### config.mk
export PLATFORM = ihp-sg13g2
export DESIGN_NAME = ssp_boot_loader
export DESIGN_NICKNAME = d
export VERILOG_FILES = /design/src/rtl/ssp_boot_loader.sv
export SDC_FILE = /design/constraint.sdc
export NUM_CORES = 1
export LEC_CHECK = 0
export ABC_AREA = 1
export BUFFER_PORTS_ARGS = -buffer_cell sg13g2_buf_2
export CORE_ASPECT_RATIO = 2
export CORE_MARGIN = 17
export CORE_UTILIZATION = 48
export CTS_BUF_LIST = sg13g2_buf_16
export CTS_CLUSTER_SIZE = 7
export DETAILED_ROUTE_END_ITERATION = 12
export GPL_TIMING_DRIVEN = 0
export PLACE_DENSITY = 0.78
export SYNTH_ARGS = -nofsm -noshare
export SYNTH_HDL_FRONTEND = slang
export SYNTH_SLANG_ARGS = --single-unit
### constraint.sdc
create_clock -name clk1 -period 1.5 [get_ports clk1]
set_input_delay 0.15 -clock clk1 [delete_from_list [all_inputs] [get_ports clk1]]
set_output_delay 0.15 -clock clk1 [all_outputs]
set_load 0.1 [all_outputs]
### src/rtl/ssp_boot_loader.sv
// ============================================================================
// Module      : ssp_boot_loader
// Description : Boot stage for superscaler_processor. Holds the core in reset,
//               clears the register file, fills MEM with NOP words, streams a
//               program image in over valid/ready, then releases the core.
// Revision    : 1.0 - initial release
// ============================================================================
`default_nettype none

module ssp_boot_loader #(
    parameter int          NUM_REGS  = 32,
    parameter int          REG_W     = 32,
    parameter int          MEM_DEPTH = 1024,
    parameter int          ADDR_W    = 10,
    parameter logic [31:0] NOP_WORD  = 32'hFC000000,
    localparam int         RA_W      = $clog2(NUM_REGS)
) (
    input  logic              clk1,
    input  logic              reset,
    input  logic              start,
    input  logic              ld_valid,
    output logic              ld_ready,
    input  logic [31:0]       ld_data,
    input  logic              ld_last,
    output logic              reg_we,
    output logic [RA_W-1:0]   reg_waddr,
    output logic [REG_W-1:0]  reg_wdata,
    output logic              mem_we,
    output logic [ADDR_W-1:0] mem_waddr,
    output logic [31:0]       mem_wdata,
    output logic              cpu_reset,
    output logic              busy,
    output logic              done,
    output logic [ADDR_W:0]   load_count,
    output logic              overflow
);

    localparam logic [RA_W-1:0]   REG_LAST = RA_W'(NUM_REGS - 1);
    localparam logic [ADDR_W-1:0] MEM_LAST = ADDR_W'(MEM_DEPTH - 1);

    typedef enum logic [2:0] {
        S_IDLE    = 3'd0,
        S_CLR_REG = 3'd1,
        S_CLR_MEM = 3'd2,
        S_LOAD    = 3'd3,
        S_FLUSH   = 3'd4,
        S_RUN     = 3'd5
    } state_t;

    state_t              state_q;
    logic                ld_ready_q;
    logic                reg_we_q;
    logic [RA_W-1:0]     reg_waddr_q;
    logic                mem_we_q;
    logic [ADDR_W-1:0]   mem_waddr_q;
    logic [31:0]         mem_wdata_q;
    logic                cpu_reset_q;
    logic                busy_q;
    logic                done_q;
    logic [ADDR_W:0]     load_count_q;
    logic                overflow_q;
    logic [ADDR_W-1:0]   ptr_q;

    // Every output is a register; each transition sets the outputs for the
    // state being entered, so strobes appear in the cycle after their edge.
    always_ff @(posedge clk1) begin
        if (reset) begin
            state_q      <= S_IDLE;
            ld_ready_q   <= 1'b0;
            reg_we_q     <= 1'b0;
            reg_waddr_q  <= '0;
            mem_we_q     <= 1'b0;
            mem_waddr_q  <= '0;
            mem_wdata_q  <= '0;
            cpu_reset_q  <= 1'b1;
            busy_q       <= 1'b0;
            done_q       <= 1'b0;
            load_count_q <= '0;
            overflow_q   <= 1'b0;
            ptr_q        <= '0;
        end else begin
            reg_we_q <= 1'b0;
            mem_we_q <= 1'b0;
            case (state_q)
                S_IDLE: begin
                    if (start) begin
                        state_q     <= S_CLR_REG;
                        reg_we_q    <= 1'b1;
                        reg_waddr_q <= '0;
                        busy_q      <= 1'b1;
                    end
                end
                S_CLR_REG: begin
                    if (reg_waddr_q == REG_LAST) begin
                        state_q     <= S_CLR_MEM;
                        mem_we_q    <= 1'b1;
                        mem_waddr_q <= '0;
                        mem_wdata_q <= NOP_WORD;
                    end else begin
                        reg_we_q    <= 1'b1;
                        reg_waddr_q <= reg_waddr_q + 1'b1;
                    end
                end
                S_CLR_MEM: begin
                    if (mem_waddr_q == MEM_LAST) begin
                        state_q      <= S_LOAD;
                        ld_ready_q   <= 1'b1;
                        ptr_q        <= '0;
                        load_count_q <= '0;
                        overflow_q   <= 1'b0;
                    end else begin
                        mem_we_q    <= 1'b1;
                        mem_waddr_q <= mem_waddr_q + 1'b1;
                    end
                end
                S_LOAD: begin
                    if (ld_valid && ld_ready_q) begin
                        mem_we_q     <= 1'b1;
                        mem_waddr_q  <= ptr_q;
                        mem_wdata_q  <= ld_data;
                        ptr_q        <= ptr_q + 1'b1;
                        load_count_q <= load_count_q + 1'b1;
                        // A full MEM ends the load even without ld_last.
                        if (ld_last || (ptr_q == MEM_LAST)) begin
                            state_q    <= S_FLUSH;
                            ld_ready_q <= 1'b0;
                            overflow_q <= ~ld_last;
                        end
                    end
                end
                S_FLUSH: begin
                    state_q     <= S_RUN;
                    busy_q      <= 1'b0;
                    done_q      <= 1'b1;
                    cpu_reset_q <= 1'b0;
                end
                S_RUN: begin
                    if (start) begin
                        state_q     <= S_CLR_REG;
                        reg_we_q    <= 1'b1;
                        reg_waddr_q <= '0;
                        busy_q      <= 1'b1;
                        done_q      <= 1'b0;
                        cpu_reset_q <= 1'b1;
                    end
                end
                default: begin
                    state_q     <= S_IDLE;
                    ld_ready_q  <= 1'b0;
                    busy_q      <= 1'b0;
                    done_q      <= 1'b0;
                    cpu_reset_q <= 1'b1;
                end
            endcase
        end
    end

    assign ld_ready   = ld_ready_q;
    assign reg_we     = reg_we_q;
    assign reg_waddr  = reg_waddr_q;
    assign reg_wdata  = '0;
    assign mem_we     = mem_we_q;
    assign mem_waddr  = mem_waddr_q;
    assign mem_wdata  = mem_wdata_q;
    assign cpu_reset  = cpu_reset_q;
    assign busy       = busy_q;
    assign done       = done_q;
    assign load_count = load_count_q;
    assign overflow   = overflow_q;

endmodule

`default_nettype wire
==> results_dict.tcl, run 1 <==
set metrics [dict create \
    drtIter0Drc 301 \
    hold_viol 0 \
    seqCellArea_um2 3840 \
    max_slew.worst_pin.slew_ns 0.278 \
    max_cap_viol_count 0 \
    switching_power_mw 4.61 \
    synth-seq-area-share_pct 50.3 \
    netlist_area_um2 7600 \
    whs_ns 0.0792 \
    syn_inst 517 \
    p_comb_share_pct 45.7 \
    final_core_util_pct 76.2 \
    fin_nets 865 \
    switching_share_pct 39.3 \
    route.detailed.drc 0 \
    ys_types 29 \
    start_kind "register" \
    drive_gt1_share_pct 33.2 \
    cts.sinks 78 \
    regToRegStartpoint "mem_waddr[1]" \
    die_area_um2 26100 \
    yosys_warnings 1 \
    synth_top_area_share_pct 50.3 \
    dr.pass1.iters 5 \
    vias 4519 \
    final_common_cell "buf_2" \
    wl_per_cell_um 24.1 \
    multi_input_area_um2 3410 \
    pwr-share-seq_pct 34.0 \
    cts_tree "done" \
    cts_buffer_depth 2 \
    gp_congestion 0.554 \
    grtUsageTotal_pct 10.7 \
    post-dp-hpwl_mm 14.8 \
    num_antenna_cells 0 \
    required_ns 1.59 \
    fill_cells 665 \
    design.portCount 134 \
    hold_path.class "input port to register" \
    yosys.area.top_type "dfrbpq_1" \
    insertion_delay_ns 0.22 \
    fin_area_um2 11700 \
    dpl_worst_slack_ns -0.630 \
    final_cells 840 \
    num_rows 46 \
    finalCritPeriodShare_pct 107 \
    setup-tns-final_ns -1.32 \
    min-delay-start "reset" \
    final-setup-viol-count 32 \
    drv_fanout 1 \
    area_delta_synth_final_pct 53.9 \
    dp_cells 753 \
    synthTopCellsByArea "dfrbpq_1 50%, nor2_1 7.4%, a21oi_1 6.8%" \
    num_tap_cells 0 \
    fmax_mhz 623 \
    rsz0062_at_grt "yes" \
    numPortBuffers 101 \
    violations "fanout limit, setup timing" \
    setup_slack_ns -0.106 \
    syn_area_per_cell_um2 14.7 \
    slew_viol_final 0 \
    critPathLaunch "mem_waddr[1]" \
    clkPwrFrac_pct 20.3 \
    antenna_left 0 \
    die_x_um 123 \
    fin_crit_ns 1.61 \
    place_area_um2 9580 \
    grt_pass1_wl_mm 30.8 \
    cp-end-kind "register" \
    numCtsBuffers 17 \
    cts_root_buf "buf_16" \
    clkTransAtPathRegs_ns 0.02 \
    intPower_mw 7.12 \
    mostFrequentLayoutCells "112 x buf_2, 102 x buf_1, 78 x tiehi" \
    finalPower_mw 11.7 \
    skew_ns 0.00795 \
    wl_mm 20.3 \
    antenna_found_initial 0 \
    leakage_nw 323 \
    vias_per_cell 5.38 \
    cp.arrival_ns 1.70 \
    grt_max_degree 17 \
    critical_path_class "register to register" \
    die_y_um 212 \
    relSlewSlack_pct 88.9 \
    worstPathMaxFanout 6 \
    initial_core_util_pct 49.5 \
    hold_buffers 0 \
    grt_pass1_vias 4495 \
    core_region_area_um2 15400 \
    status "finished, violations left" \
    irDropWorstVdd_uv 9530 \
    grt.overflow.total 0 \
    cts_max_level 4 \
    power_density_nw_per_um2 1000 \
    synth_seq_cells 78 \
]
==> cell type report <==
type                            count  area share [%]
Sequential cell                    78            32.9
Multi-Input combinational cell    344            29.1
Timing Repair Buffer              185            16.9
Tie cell                          110            6.82
Clock buffer                       17            6.59
Buffer                             58            5.18
Inverter                           34            1.83
Clock inverter                     14           0.651
==> power by group through the flow <==
stage	registers, mW	logic [mW]	clock network [mW]
2_1_floorplan	5.77	1.53	0
3_3_place_gp	3.98	4.12	0
3_5_place_dp	4.00	4.26	0
4_1_cts	3.98	4.94	2.40
5_1_grt	4.04	5.64	2.49
6_report	3.99	5.36	2.38
==> metal layers <==
metal	wire length (µm)	part of all wire, %	GRT usage [%]	vias up
Metal2	11200	55	29.9	2041
Metal3	7650	38	13.8	208
Metal4	1430	7.0	1.24	0
Metal5	0	0	0	-
Metal1	-	-	-	2270
==> logic make-up after synthesis <==
logic type      after synthesis  share of synthesized area, %
simple gates                247                          28.4
other cells                   2                         0.191
compound gates               96                          11.9
flops                        78                          50.3
buf+inv                      93                          9.10
xor+xnor                      1                         0.191
==> registers in the layout, indices dropped and copies added (netlist names) <==
signal	count
busy	1
ptr_q	10
mem_wdata	32
reg_we	1
state_q	3
done	1
mem_waddr	10
cpu_reset	1
overflow	1
ld_ready	1
reg_waddr	5
load_count	11
mem_we	1
==> final timing paths <==
kind	endpoint	slack [ns]	cells after the start
worst max-delay path	mem_waddr[8]	-0.11	13
worst min-delay path	mem_we	0.08	2
worst max register to register	mem_waddr[8]	-0.11	13
worst min register to register	overflow	0.29	2
==> critical path: stages (launching register included) <==
cell and delay, ns:
dfrbpq_2 0.19, nand2_2 0.07, nor2b_2 0.08, nand3_1 0.16
nor3_2 0.13, nand3_1 0.13, buf_2 0.12, o21ai_1 0.13
nand2_2 0.09, buf_8 0.10, buf_16 0.07, buf_16 0.07
o21ai_1 0.10, a21oi_1 0.05
==> synthesized netlist by cell type <==
cell,number
dfrbpq_1,78
nor2_1,77
a21oi_1,57
buf_1,51
nor3_1,50
nand2_1,40
inv_1,33
o21ai_1,27
nand3_1,21
nand2_2,12
a22oi_1,9
nor2b_1,9
nor3_2,9
nor2b_2,8
and2_1,6
nand2b_1,6
buf_2,4
buf_8,4
nor2_2,4
or2_1,3
a21o_1,1
a21oi_2,1
a221oi_1,1
inv_4,1
nand3b_1,1
or2_2,1
tiehi,1
tielo,1
xor2_1,1
==> repair_timing <==
action                                  in CTS  in global routing
endpoints found under the setup margin      69                 69
setup buffers                               48                 15
gates resized for setup                     88                 56
pin swaps                                   27                 28
hold endpoints to repair                     0                  0
(Power assumes the default switching activity.)
==> run 2, diff against run 1 <==
Settings changed: RECOVER_POWER set to 50.
==> run 2 against run 1 <==
Against the previous run: the run still ends with fanout limit, setup timing unresolved; core utilization fell by 0.47 points; sequential cell count did not move; maximum frequency fell by 0.27%; clock skew rose by 0.0012 ns; non-clock buffer count did not move; largest cell class unchanged.
==> results_dict.tcl, run 2 (synthesis gave the netlist of run 1 again) <==
set metrics [dict create \
    status "finished, violations left" \
    violations "fanout limit, setup timing" \
    fin_crit_ns 1.61 \
    critPathMaxStageDelay_ns 0.19 \
    num_rows 46 \
    grt.overflow.total 0 \
    slew_viol_final 0 \
    finalPower_mw 11.7 \
    die_area_um2 26100 \
    worstPathMaxFanout 6 \
    relSlewSlack_pct 82.4 \
    wl_mm 20.2 \
    cp.arrival_ns 1.70 \
    cts_root_buf "buf_16" \
    min-delay-start "reset" \
    hold_viol 0 \
    dr.pass1.iters 4 \
    num_antenna_cells 0 \
    post-dp-hpwl_mm 14.8 \
    area_delta_synth_final_pct 53.0 \
    cp_cell_sequence "nand2_2 > nor2b_2 > nand3_1 > nor3_2 > nand3_1 > buf_2 > o21ai_1 > nand2_2 > buf_8 > buf_16 > buf_16 > o21ai_1 > a21oi_1" \
    grt_max_degree 17 \
    final-setup-viol-count 33 \
    fin_area_um2 11600 \
    largest_reg_flops 32 \
    die_y_um 212 \
    gp_congestion 0.554 \
    cts_max_level 4 \
    design.portCount 134 \
    r2r_slack_ns -0.11 \
    die_x_um 123 \
    path_buf_inv 4 \
    num_tap_cells 0 \
    fill_cells 691 \
    cts_buffer_depth 2 \
    holdPathStages 2 \
    antenna_left 0 \
    crit_family "simple AND/OR/NAND/NOR gates" \
    irDropWorstVdd_uv 9140 \
    place_area_um2 9580 \
    grtUsageTotal_pct 10.7 \
    numCtsBuffers 17 \
    cts.sinks 78 \
    cp_slowest_cell "dfrbpq_2" \
    antenna_found_initial 0 \
    wl_per_cell_um 24.1 \
    vias 4501 \
    required_ns 1.59 \
    drtIter0Drc 386 \
    multi_input_area_um2 3410 \
    clkTransAtPathRegs_ns 0.02 \
    hold_end "mem_we" \
    drv_fanout 1 \
    max_slew.worst_pin.slew_ns 0.441 \
    whs_ns 0.0785 \
    core_region_area_um2 15400 \
    ff2ff_path_depth 13 \
    vias_per_cell 5.36 \
    power_density_nw_per_um2 1000 \
    seqCellArea_um2 3840 \
    insertion_delay_ns 0.22 \
    start_kind "register" \
    fin_nets 865 \
    cts_tree "done" \
    setup_slack_ns -0.110 \
    rsz0062_at_grt "yes" \
    leakage_nw 321 \
    hold_path.class "input port to register" \
    skew_ns 0.00914 \
    final_core_util_pct 75.7 \
    cp-end-kind "register" \
    max_cap_viol_count 0 \
    fmax_mhz 621 \
    initial_core_util_pct 49.5 \
    regToRegStartpoint "mem_waddr[1]" \
    critical_path_class "register to register" \
    reg2reg_to "mem_waddr[8]" \
    grt_pass1_vias 4495 \
    route.detailed.drc 0 \
    hold_buffers 0 \
    mostFrequentLayoutCells "142 x buf_1, 78 x tiehi, 72 x buf_2" \
    drive_gt1_share_pct 28.5 \
    numPortBuffers 101 \
    final_common_cell "buf_1" \
    finalCritPeriodShare_pct 107 \
    grt_pass1_wl_mm 30.8 \
]
run 2: cell type report:
cell class              instances  share of cell area [%]
clock inverters                14                   0.655
plain buffers                  58                    5.21
flip-flops and latches         78                    33.1
repair buffers                185                    16.4
clock buffers                  17                    6.63
multi-input cells             344                    29.3
tie cells                     110                    6.87
inverters                      34                    1.84
run 2: repair_timing:
action,4_1_cts,5_1_grt
pin swaps,27,28
gates resized for setup,88,56
endpoints found under the setup margin,69,69
setup buffers,48,15
run 2: per-layer routing:
layer   track usage (%)  part of all wire, %  wire length (µm)
Metal2             29.9                   56             11400
Metal3             13.8                   38              7600
Metal4             1.24                  6.0              1200
Metal5                0                    0                 0
run 2: through the flow:
stage / instances / setup TNS (ns) / setup slack [ns]
finish: 840 / -1.44 / -0.110
CTS: 831 / -1.42 / -0.0854
detailed placement: 753 / -33.90 / -0.630
floorplan: 625 / -6.06 / -0.229
global placement: 726 / -16.82 / -0.339
global route: 840 / -4.22 / -0.162
run 2: worst max-delay path by stage:
stage	start	depth (start not counted)	slack [ns]	end
after floorplan	mem_waddr[1]	11	-0.23	load_count[1]
after CTS	mem_waddr[0]	13	-0.09	mem_waddr[8]
after detailed placement	mem_waddr[0]	12	-0.63	load_count[5]
after global placement	mem_waddr[0]	12	-0.34	overflow
final	mem_waddr[1]	13	-0.11	mem_waddr[8]
after global routing	mem_waddr[1]	13	-0.16	mem_waddr[8]
run 2: power by group:
part           internal (mW)  switching [mW]
combinational           1.68            3.60
clock                   1.66           0.728
sequential              3.70           0.288
total                   7.04            4.61
